--- config.mk ---
export PLATFORM = ihp-sg13g2
export DESIGN_NAME = reorder_buffer
export DESIGN_NICKNAME = d
export VERILOG_FILES = /design/src/rtl/reorder_buffer_pkg.sv /design/src/rtl/reorder_buffer_commit_check.sv /design/src/rtl/reorder_buffer.sv
export SDC_FILE = /design/constraint.sdc
export NUM_CORES = 2
export LEC_CHECK = 0
export ABC_AREA = 1
export BUFFER_PORTS_ARGS = -buffer_cell sg13g2_buf_2
export CORE_MARGIN = 25
export CORE_UTILIZATION = 40
export CTS_BUF_LIST = sg13g2_buf_16
export DETAILED_ROUTE_END_ITERATION = 8
export MAX_ROUTING_LAYER = Metal4
export PLACE_DENSITY = 0.58
export SETUP_SLACK_MARGIN = 0.2
export SYNTH_ARGS = -nofsm -noshare
export SYNTH_HDL_FRONTEND = slang
export SYNTH_SLANG_ARGS = --single-unit
--- constraint.sdc ---
create_clock -name clk -period 2.2 [get_ports clk]
set_input_delay 0.22 -clock clk [delete_from_list [all_inputs] [get_ports clk]]
set_output_delay 0.22 -clock clk [all_outputs]
set_load 0.1 [all_outputs]
--- src/rtl/reorder_buffer_pkg.sv ---
// Shared definitions for the reorder buffer: sizing defaults, the id
// convention and the instruction type codes seen at dispatch.
package reorder_buffer_pkg;

  localparam int ROB_SIZE_DEF  = 16;
  localparam int ROB_ID_W_DEF  = 5;
  localparam int NON_DEPENDENT = 0;
  localparam int OPE_WIDTH     = 6;

  typedef logic [ROB_ID_W_DEF-1:0] rob_id_t;

  typedef enum logic [OPE_WIDTH-1:0] {
    OP_NONE = 6'd0,
    ADDI    = 6'd1,
    ADD     = 6'd2,
    LW      = 6'd3,
    JAL     = 6'd4,
    JALR    = 6'd5,
    BEQ     = 6'd6,
    BNE     = 6'd7,
    BLT     = 6'd8,
    BGE     = 6'd9,
    BLTU    = 6'd10,
    BGEU    = 6'd11,
    SB      = 6'd12,
    SH      = 6'd13,
    SW      = 6'd14
  } ope_e;

  function automatic logic is_cond_branch(input logic [OPE_WIDTH-1:0] op);
    return (op == BEQ) || (op == BNE) || (op == BLT) ||
           (op == BGE) || (op == BLTU) || (op == BGEU);
  endfunction

  function automatic logic is_store_op(input logic [OPE_WIDTH-1:0] op);
    return (op == SB) || (op == SH) || (op == SW);
  endfunction

endpackage

--- src/rtl/reorder_buffer_commit_check.sv ---
// Classifies the head instruction at commit and decides whether it
// redirects fetch (resolved branch disagreeing with prediction, or any JALR).
module reorder_buffer_commit_check
  import reorder_buffer_pkg::*;
(
  input  logic [OPE_WIDTH-1:0] head_type,
  input  logic                 pred_jump,
  input  logic                 act_jump,
  output logic                 is_branch,
  output logic                 is_store,
  output logic                 mispredict_hit
);

  // JAL target is known at fetch, so only JALR and wrong branches flush
  always_comb begin
    is_branch      = is_cond_branch(head_type);
    is_store       = is_store_op(head_type);
    mispredict_hit = (head_type == JALR) || (is_branch && (act_jump != pred_jump));
  end

endmodule

--- src/rtl/reorder_buffer.sv ---
// Circular reorder buffer: in-order allocation, out-of-order result capture
// from the ALU and load/store CDBs, in-order retirement with flush on
// mispredicted control flow.
module reorder_buffer
  import reorder_buffer_pkg::*;
#(
  parameter int ROB_SIZE = ROB_SIZE_DEF,
  parameter int ROB_ID_W = ROB_ID_W_DEF
) (
  input  logic                 clk,
  input  logic                 rst_n,
  input  logic                 rdy,
  input  logic                 enable_from_dsp,
  input  logic [OPE_WIDTH-1:0] type_from_dsp,
  input  logic [4:0]           rd_from_dsp,
  input  logic [31:0]          pc_from_dsp,
  input  logic                 pred_jump_from_dsp,
  output logic [ROB_ID_W-1:0]  rob_id_to_dsp,
  output logic                 full_rob,
  input  logic [ROB_ID_W-1:0]  query_j_id,
  input  logic [ROB_ID_W-1:0]  query_k_id,
  output logic                 ready_j,
  output logic                 ready_k,
  output logic [31:0]          value_j,
  output logic [31:0]          value_k,
  input  logic                 enable_cdb_rs,
  input  logic [ROB_ID_W-1:0]  cdb_rs_rob_id,
  input  logic [31:0]          cdb_rs_value,
  input  logic                 cdb_rs_jump,
  input  logic [31:0]          cdb_rs_pc_next,
  input  logic                 enable_cdb_lsb,
  input  logic [ROB_ID_W-1:0]  cdb_lsb_rob_id,
  input  logic [31:0]          cdb_lsb_value,
  output logic                 commit_reg_en,
  output logic [4:0]           commit_rd,
  output logic [31:0]          commit_value,
  output logic [ROB_ID_W-1:0]  commit_rob_id,
  output logic                 commit_store_en,
  output logic                 mispredict,
  output logic [31:0]          pc_redirect,
  output logic                 bp_update_en,
  output logic [31:0]          bp_pc,
  output logic                 bp_taken
);

  localparam int                IDX_W    = $clog2(ROB_SIZE);
  localparam logic [IDX_W-1:0]  IDX_ONE  = 1;
  localparam logic [IDX_W:0]    CNT_ONE  = 1;
  localparam logic [IDX_W:0]    FULL_LVL = (IDX_W+1)'(ROB_SIZE - 1);
  localparam logic [ROB_ID_W-1:0] ID_ONE  = 1;
  localparam logic [ROB_ID_W-1:0] ID_NONE = ROB_ID_W'(NON_DEPENDENT);

  logic [IDX_W-1:0] head, tail;
  logic [IDX_W:0]   count;

  logic [ROB_SIZE-1:0]  busy, ent_ready, ent_pred, ent_act;
  logic [OPE_WIDTH-1:0] ent_type    [ROB_SIZE];
  logic [4:0]           ent_rd      [ROB_SIZE];
  logic [31:0]          ent_pc      [ROB_SIZE];
  logic [31:0]          ent_value   [ROB_SIZE];
  logic [31:0]          ent_pc_next [ROB_SIZE];

  function automatic logic [IDX_W-1:0] id_to_idx(input logic [ROB_ID_W-1:0] id);
    logic [ROB_ID_W-1:0] t;
    t = id - ID_ONE;
    return t[IDX_W-1:0];
  endfunction

  function automatic logic [ROB_ID_W-1:0] idx_to_id(input logic [IDX_W-1:0] idx);
    return ROB_ID_W'(idx) + ID_ONE;
  endfunction

  // Everything upstream flushes on the same pulse, so inputs seen while
  // mispredict is high belong to the squashed path.
  logic dsp_we, rs_we, lsb_we;
  logic [IDX_W-1:0] rs_idx, lsb_idx;
  assign dsp_we  = enable_from_dsp && !mispredict;
  assign rs_we   = enable_cdb_rs  && (cdb_rs_rob_id  != ID_NONE) && !mispredict;
  assign lsb_we  = enable_cdb_lsb && (cdb_lsb_rob_id != ID_NONE) && !mispredict;
  assign rs_idx  = id_to_idx(cdb_rs_rob_id);
  assign lsb_idx = id_to_idx(cdb_lsb_rob_id);

  assign rob_id_to_dsp = idx_to_id(tail);
  assign full_rob      = (count >= FULL_LVL);

  // ---- stage p0: head inspection for commit ----
  logic head_vld_p0, is_branch_p0, is_store_p0, flush_p0;
  assign head_vld_p0 = busy[head] && ent_ready[head];

  reorder_buffer_commit_check u_commit_check (
    .head_type      (ent_type[head]),
    .pred_jump      (ent_pred[head]),
    .act_jump       (ent_act[head]),
    .is_branch      (is_branch_p0),
    .is_store       (is_store_p0),
    .mispredict_hit (flush_p0)
  );

  function automatic logic [32:0] lookup(input logic [ROB_ID_W-1:0] id);
    logic [IDX_W-1:0] idx;
    idx = id_to_idx(id);
    if (id == ID_NONE)
      return {1'b1, 32'h0};
    else if (rs_we && (cdb_rs_rob_id == id))
      return {1'b1, cdb_rs_value};
    else if (lsb_we && (cdb_lsb_rob_id == id))
      return {1'b1, cdb_lsb_value};
    else
      return {busy[idx] && ent_ready[idx], ent_value[idx]};
  endfunction

  // Operand lookup with same-cycle CDB forwarding, ALU bus first
  always_comb begin
    {ready_j, value_j} = lookup(query_j_id);
    {ready_k, value_k} = lookup(query_k_id);
  end

  // Control state and registered commit outputs
  always_ff @(posedge clk or negedge rst_n) begin
    if (!rst_n) begin
      head            <= '0;
      tail            <= '0;
      count           <= '0;
      busy            <= '0;
      ent_ready       <= '0;
      commit_reg_en   <= 1'b0;
      commit_rd       <= '0;
      commit_value    <= '0;
      commit_rob_id   <= '0;
      commit_store_en <= 1'b0;
      mispredict      <= 1'b0;
      pc_redirect     <= '0;
      bp_update_en    <= 1'b0;
      bp_pc           <= '0;
      bp_taken        <= 1'b0;
    end else if (rdy) begin
      commit_reg_en   <= 1'b0;
      commit_store_en <= 1'b0;
      mispredict      <= 1'b0;
      bp_update_en    <= 1'b0;

      if (dsp_we) begin
        busy[tail]      <= 1'b1;
        ent_ready[tail] <= 1'b0;
        tail            <= tail + IDX_ONE;
      end
      if (lsb_we) ent_ready[lsb_idx] <= 1'b1;
      if (rs_we)  ent_ready[rs_idx]  <= 1'b1;

      case ({dsp_we, head_vld_p0})
        2'b10:   count <= count + CNT_ONE;
        2'b01:   count <= count - CNT_ONE;
        default: count <= count;
      endcase

      // ---- stage p1: retire head ----
      if (head_vld_p0) begin
        commit_rd       <= ent_rd[head];
        commit_value    <= ent_value[head];
        commit_rob_id   <= idx_to_id(head);
        commit_store_en <= is_store_p0;
        commit_reg_en   <= !is_store_p0 && (ent_rd[head] != 5'd0);
        if (is_branch_p0) begin
          bp_update_en <= 1'b1;
          bp_pc        <= ent_pc[head];
          bp_taken     <= ent_act[head];
        end
        if (flush_p0) begin
          mispredict  <= 1'b1;
          pc_redirect <= ent_pc_next[head];
          busy        <= '0;
          head        <= '0;
          tail        <= '0;
          count       <= '0;
        end else begin
          head       <= head + IDX_ONE;
          busy[head] <= 1'b0;
        end
      end
    end
  end

  // Entry payload; validity is tracked by busy/ready, so no reset needed
  always_ff @(posedge clk) begin
    if (rdy) begin
      if (dsp_we) begin
        ent_type[tail] <= type_from_dsp;
        ent_rd[tail]   <= rd_from_dsp;
        ent_pc[tail]   <= pc_from_dsp;
        ent_pred[tail] <= pred_jump_from_dsp;
      end
      if (lsb_we) ent_value[lsb_idx] <= cdb_lsb_value;
      if (rs_we) begin
        ent_value[rs_idx]   <= cdb_rs_value;
        ent_act[rs_idx]     <= cdb_rs_jump;
        ent_pc_next[rs_idx] <= cdb_rs_pc_next;
      end
    end
  end

endmodule

# Yosys cells after proc, flatten, opt, wreduce, memory -nomap -nowiden
# Memories as Yosys holds them, arrays and structs flattened. A register that Yosys moved wholly into a read port is not among the register bits.
# Cells that the tools add are included.
# word_totals
register_bits	92
ramBits	1712
in_bits	167
memories	5
# classes
addsub	10
order_cmp	11
n_eq_ne	17
mux	63
n_bitwise	7
reduce_logical	41
# mem_list
memory	depth	width	read_ports	rd_ports_with_merged_regs	write_ports	line	source
ent_pc	16	32	1	1	1	reorder_buffer.sv:59	logic [31:0] ent_pc [ROB_SIZE];
ent_pc_next	16	32	1	1	1	reorder_buffer.sv:61	logic [31:0] ent_pc_next [ROB_SIZE];
ent_value	16	32	3	1	2	reorder_buffer.sv:60	logic [31:0] ent_value [ROB_SIZE];
ent_type	16	6	1	0	1	reorder_buffer.sv:57	logic [OPE_WIDTH-1:0] ent_type [ROB_SIZE];
ent_rd	16	5	1	0	1	reorder_buffer.sv:58	logic [4:0] ent_rd [ROB_SIZE];
# op_table
op	count
33-bit two-way mux	6
16-bit two-way mux	9
16-bit bitwise OR	3
6-bit by 4-bit == test with 1-bit output, second input constant	7
16-bit AND	2
1-bit binary-select mux with 4-bit select	8
16-bit bitwise mux	2
16-bit NOT	2
4-bit by 5-bit less-than comparator with 1-bit output, second input constant	6
1-bit two-way mux	27
5-bit == test	4
6-bit by 3-bit == test with 1-bit output, second input constant	3
1-bit logical AND	18
1-bit demux with 4-bit select	4
4-bit by 1-bit greater-or-equal comparator with 1-bit output, second input constant	4
4-bit two-way mux	4
4-bit by 1-bit subtractor with 4-bit output, second input constant	4
5-bit nonzero test	3
4-bit by 1-bit adder with 5-bit output, second input constant	2
5-bit zero test	2
5-bit two-way mux	2
5-bit case mux with 2 select lines	1
4-bit by 1-bit adder with 4-bit output, second input constant	2
1-bit logical OR	8
other kinds (9)	16

# Longest topological paths before layout
# logic_depth
ltp_word	13
depth_mapped	22
ltp_nobuf	18

# Modules after synthesis
# Synthesis repeated with hierarchy kept, for this count alone.
# hier_totals
cells_unflattened	11907
hier_area_um2	183720.1
# modules_own_cells
mod	instances	cells_per_inst	area_each_um2
reorder_buffer	1	11895	183596.7
reorder_buffer_commit_check	1	12	123.4

# Least setup slack after synthesis
# Ideal clock, no wire load.
# synth_timing
kind	reg-to-output
start	register mispredict
end	output port value_j[15]
arrival_ps	2189
required_time_ps	1980
setup_slack_ps	-209
path_stages_with_launch	10
path_buffers	4
cell_sequence	dfrbpq_1 buf_1 nor2b_1 nand2_1 buf_4 nor2_1 buf_4 buf_1 a21oi_1 a221oi_1
# synth_via
elab_chain_len	6
# synth_rtl
element	line	source
start, declared	reorder_buffer.sv:39	output logic mispredict,
start signal, assigned	reorder_buffer.sv:131	mispredict <= 1'b0;
start signal, assigned	reorder_buffer.sv:139	mispredict <= 1'b0;
start signal, assigned	reorder_buffer.sv:169	mispredict <= 1'b1;
1-bit zero test *	reorder_buffer.sv:78, reorder_buffer.sv:79	
1-bit logical AND	reorder_buffer.sv:79	assign lsb_we = enable_cdb_lsb && (cdb_lsb_rob_id != ID_NONE) && !mispredict;
1-bit logical AND	reorder_buffer.sv:106	else if (lsb_we && (cdb_lsb_rob_id == id))
33-bit two-way mux	reorder_buffer.sv:106	
33-bit two-way mux *	reorder_buffer.sv:104	else if (rs_we && (cdb_rs_rob_id == id))
33-bit two-way mux *	reorder_buffer.sv:102	if (id == ID_NONE)
end, declared	reorder_buffer.sv:24	output logic [31:0] value_j,
# Every way passes the cells marked *; elsewhere a longest branch is shown, timed or not.

# Worst setup path after layout
# layout_timing
start	input port query_k_id[0]
end	output port value_k[8]
# layout_via
elab_chain_len	5
# layout_rtl
element	line	source
start, declared	reorder_buffer.sv:21	input logic [ROB_ID_W-1:0] query_k_id,
4-bit by 1-bit subtractor with 4-bit output or 5-bit == test (tied branches)	reorder_buffer.sv:65, reorder_buffer.sv:106	
memory read 16 x 32 bit or 1-bit logical AND (tied branches)	-	
33-bit two-way mux	reorder_buffer.sv:106	
33-bit two-way mux	reorder_buffer.sv:104	
33-bit two-way mux *	reorder_buffer.sv:102	
end, declared	reorder_buffer.sv:25	output logic [31:0] value_k,
# Marks and branches as above.

==> impl_metrics.tcl <==
set metrics [dict create \
    violations "max-fanout violations, negative setup slack" \
    r2r-end "ent_value[3][29]" \
    rsz0062_at_grt "yes" \
    yosysWarnings 1 \
    startpoint_type "input pin" \
    synth_flop_cell "dfrbpq_1" \
    coreArea_um2 445500 \
    synth_comb_area_leader "compound AO/OA/AOI/OAI gates" \
    synth_seq_area_share 0.5182 \
    rows 176 \
    grt_overflow 0 \
    finalCriticalPeriod_ns 2.474 \
    cp.required_ns 1.98 \
    place_inst 14120 \
    slew_headroom 0.7481 \
    hp-class "in -> reg" \
    ff2ff_path_depth 24 \
    tightest_slew_ns 0.6316 \
    die_h_um 720.2 \
    dr.pass1.iters 8 \
    synth_area_leaders "dfrbpq_1, o21ai_1, a22oi_1" \
    min_from "cdb_rs_value[14]" \
    power_density_nw_per_um2 586.8 \
    ctsHtreeMaxLevel 6 \
    syn-cell-area_um2 179700 \
    nWellTaps 0 \
    grt_max_degree 17 \
    worst_slack_ns -0.2741 \
    grt_pass1_wl_um 795700 \
    r2r_slack_ns -0.22 \
    cts_tree "built" \
    crit_arrival_ns 2.25 \
    post-dp-hpwl_um 432900 \
    cap_violations 0 \
    final_net_count 14850 \
    worst_clock_skew_ns 0.01698 \
    drt_wl_total_um 560000 \
    metal3_length_um 261700 \
    place_ws_ns -0.2567 \
    period_share 1.125 \
    drt_iter0_drc 9430 \
    worstSetupEndpointType "output pin" \
    cts.sinks 1900 \
    hold_end "ent_value[7][14]" \
    multi_input_area_um2 68460 \
    layout_commonest_cell "o21ai_1" \
    instances_no_fill 14710 \
    synth_simple_gate_area_share 0.1281 \
    die_width_um 720.2 \
    hold_viol 0 \
    antenna_found_initial 9 \
    synth_compound_area_frac 0.2452 \
    drv_fanout 1 \
    yosysUniqueCellTypes 39 \
    regArea_um2 93080 \
    muxShareOfSynthArea 0.0006061 \
    path_class "in -> out" \
    drc 0 \
    cts_buffers 319 \
    wl_per_cell_um 38.08 \
    leakage_nw 15280 \
    synth_seq_cells 1900 \
    synth-xor-area-share 0.002505 \
    dr_wl_metal4_um 45470 \
    initial_core_util 0.4033 \
    clockBufferDepth 4 \
    cts-root-buf "buf_16" \
    fmax_mhz 404.2 \
    fillCellCount 25450 \
    synth_largest_area_cell "dfrbpq_1" \
    yosys.area.top_type_share 0.5182 \
    syn_inst 11690 \
    clkTransAtPathRegs_ns 0.02 \
    grt_pass1_vias 96050 \
    whs_ns 0.1600 \
    clock_latency_ns 0.48 \
    routabilityCongestion 0.7305 \
    whs_path_depth 5 \
    syn-mean-instance-area_um2 15.37 \
    ios 350 \
    track_usage 0.1820 \
    ir_worst_vdd_mv 30.78 \
    status "finished with violations" \
    layout-drive-gt1-share 0.1229 \
    vias 99140 \
    wl_metal2_um 252900 \
    finalSetupViolCount 65 \
    viasPerCell 6.741 \
    cp_max_fo 8 \
    report.final.slew_viol_count 0 \
    drtAntennaViolNets 0 \
    r2r-start "mispredict" \
    layout_common_cells "o21ai_1, dfrbpq_1, tiehi" \
    io_buffers 349 \
    area_growth_pct 25.20 \
    die-area_um2 518700 \
]
cell usage after synthesis, types with 2 or more instances:
library cell and instances:
xnor2_1 22, buf_1 1102, nand4_1 37, a21oi_1 1023, inv_1 519, buf_8 41
a22oi_1 1367, or2_1 7, inv_2 15, buf_16 9, nand2_1 1510, buf_2 504
inv_4 3, or4_1 5, a21o_1 74, a221oi_1 53, nor3_2 7, xor2_1 9
nor2b_2 3, nor3_1 111, and2_1 13, o21ai_1 2005, nand2b_1 4, nor2_1 543
buf_4 138, dfrbpq_1 1900, nand3_1 528, nand2_2 7, nor4_1 98, nor2_2 10
nor4_2 4, a21oi_2 2, nor2b_1 10, mux2_1 6
area by class of cell:
type                    count  share of cell area
diodes                      5           0.0001210
clock buffers             337             0.06795
clock inverters             1          0.00004839
inverters                 538             0.01363
multi-input cells        7461              0.3043
flip-flops and latches   1900              0.4138
tie cells                1744             0.05627
repair buffers           2721              0.1439
worst max path at each step:
stage                            startpoint           to  slack (ns)  cells after the start
after CTS                        mispredict   value_k[8]       -0.21                      8
final                         query_k_id[0]   value_k[8]       -0.27                     14
after detailed placement  cdb_lsb_rob_id[1]   value_k[8]       -0.26                     15
after global placement     cdb_rs_rob_id[0]   value_k[8]       -0.27                     12
after global routing             mispredict  value_j[27]       -0.34                     12
after floorplan           cdb_lsb_rob_id[0]  value_k[30]       -0.11                     14
where the power goes:
group	internal [mW]	total (mW)	switching [mW]
clock	22.3	33.8	11.5
combinational	10.9	29.2	18.3
sequential	62.7	68.9	6.25
through the flow:
stage / TNS (ns) / area, um^2 / total power, mW / utilization
after floorplan: -4.643 / 193400 / 85.85 / -
after global placement: -1.698 / 202200 / 95.83 / 0.4538
after detailed placement: -2.647 / 202200 / 96.64 / 0.4539
after CTS: -7.074 / 221500 / 130.6 / 0.4971
after global routing: -26.12 / 225000 / 136.5 / 0.5050
final: -8.159 / 225000 / 132.0 / 0.5050
flip-flops by register name, indices dropped and copies added, names as in the netlist, 32 cells and up:
signal / count
ent_pc: 512
pc_redirect: 32
ent_pc_next: 512
ent_rd: 80
ent_value: 512
ent_type: 96
bp_pc: 32
commit_value: 32
worst max-delay path, cell delays in order:
cell and delay [ns]:
buf_2 0.07, buf_2 0.18, nand2_1 0.10, inv_1 0.08, buf_8 0.13, buf_4 0.15, buf_1 0.10, a22oi_1 0.07
nand3_1 0.06, nand3_1 0.08, a21o_1 0.13, a221oi_1 0.52, buf_4 0.27, buf_16 0.10
cells by family (layout without fill, tap and decap cells):
logic type	after synthesis	after routing
compound gates	4524	4524
xor+xnor	31	31
buf+inv	2332	3597
flops	1900	1900
mux	6	6
other cells	1	1749
simple gates	2900	2900
per-layer routing:
layer | GRT usage | share of wire
Metal2 | 0.3037 | 0.45
Metal5 | - | 0
Metal3 | 0.2259 | 0.47
Metal4 | 0.006436 | 0.081
timing repair:
| item | 4_1_cts | 5_1_grt |
|---|---|---|
| pin swaps | 48 | 79 |
| setup endpoints to repair | 215 | 646 |
| hold endpoints to repair | 513 | 0 |
| setup buffers | 56 | 57 |
| gates resized for setup | 173 | 375 |
| hold buffers | 135 | 0 |
| gates cloned | 0 | 0 |
Power figures use the tool's default switching activity.
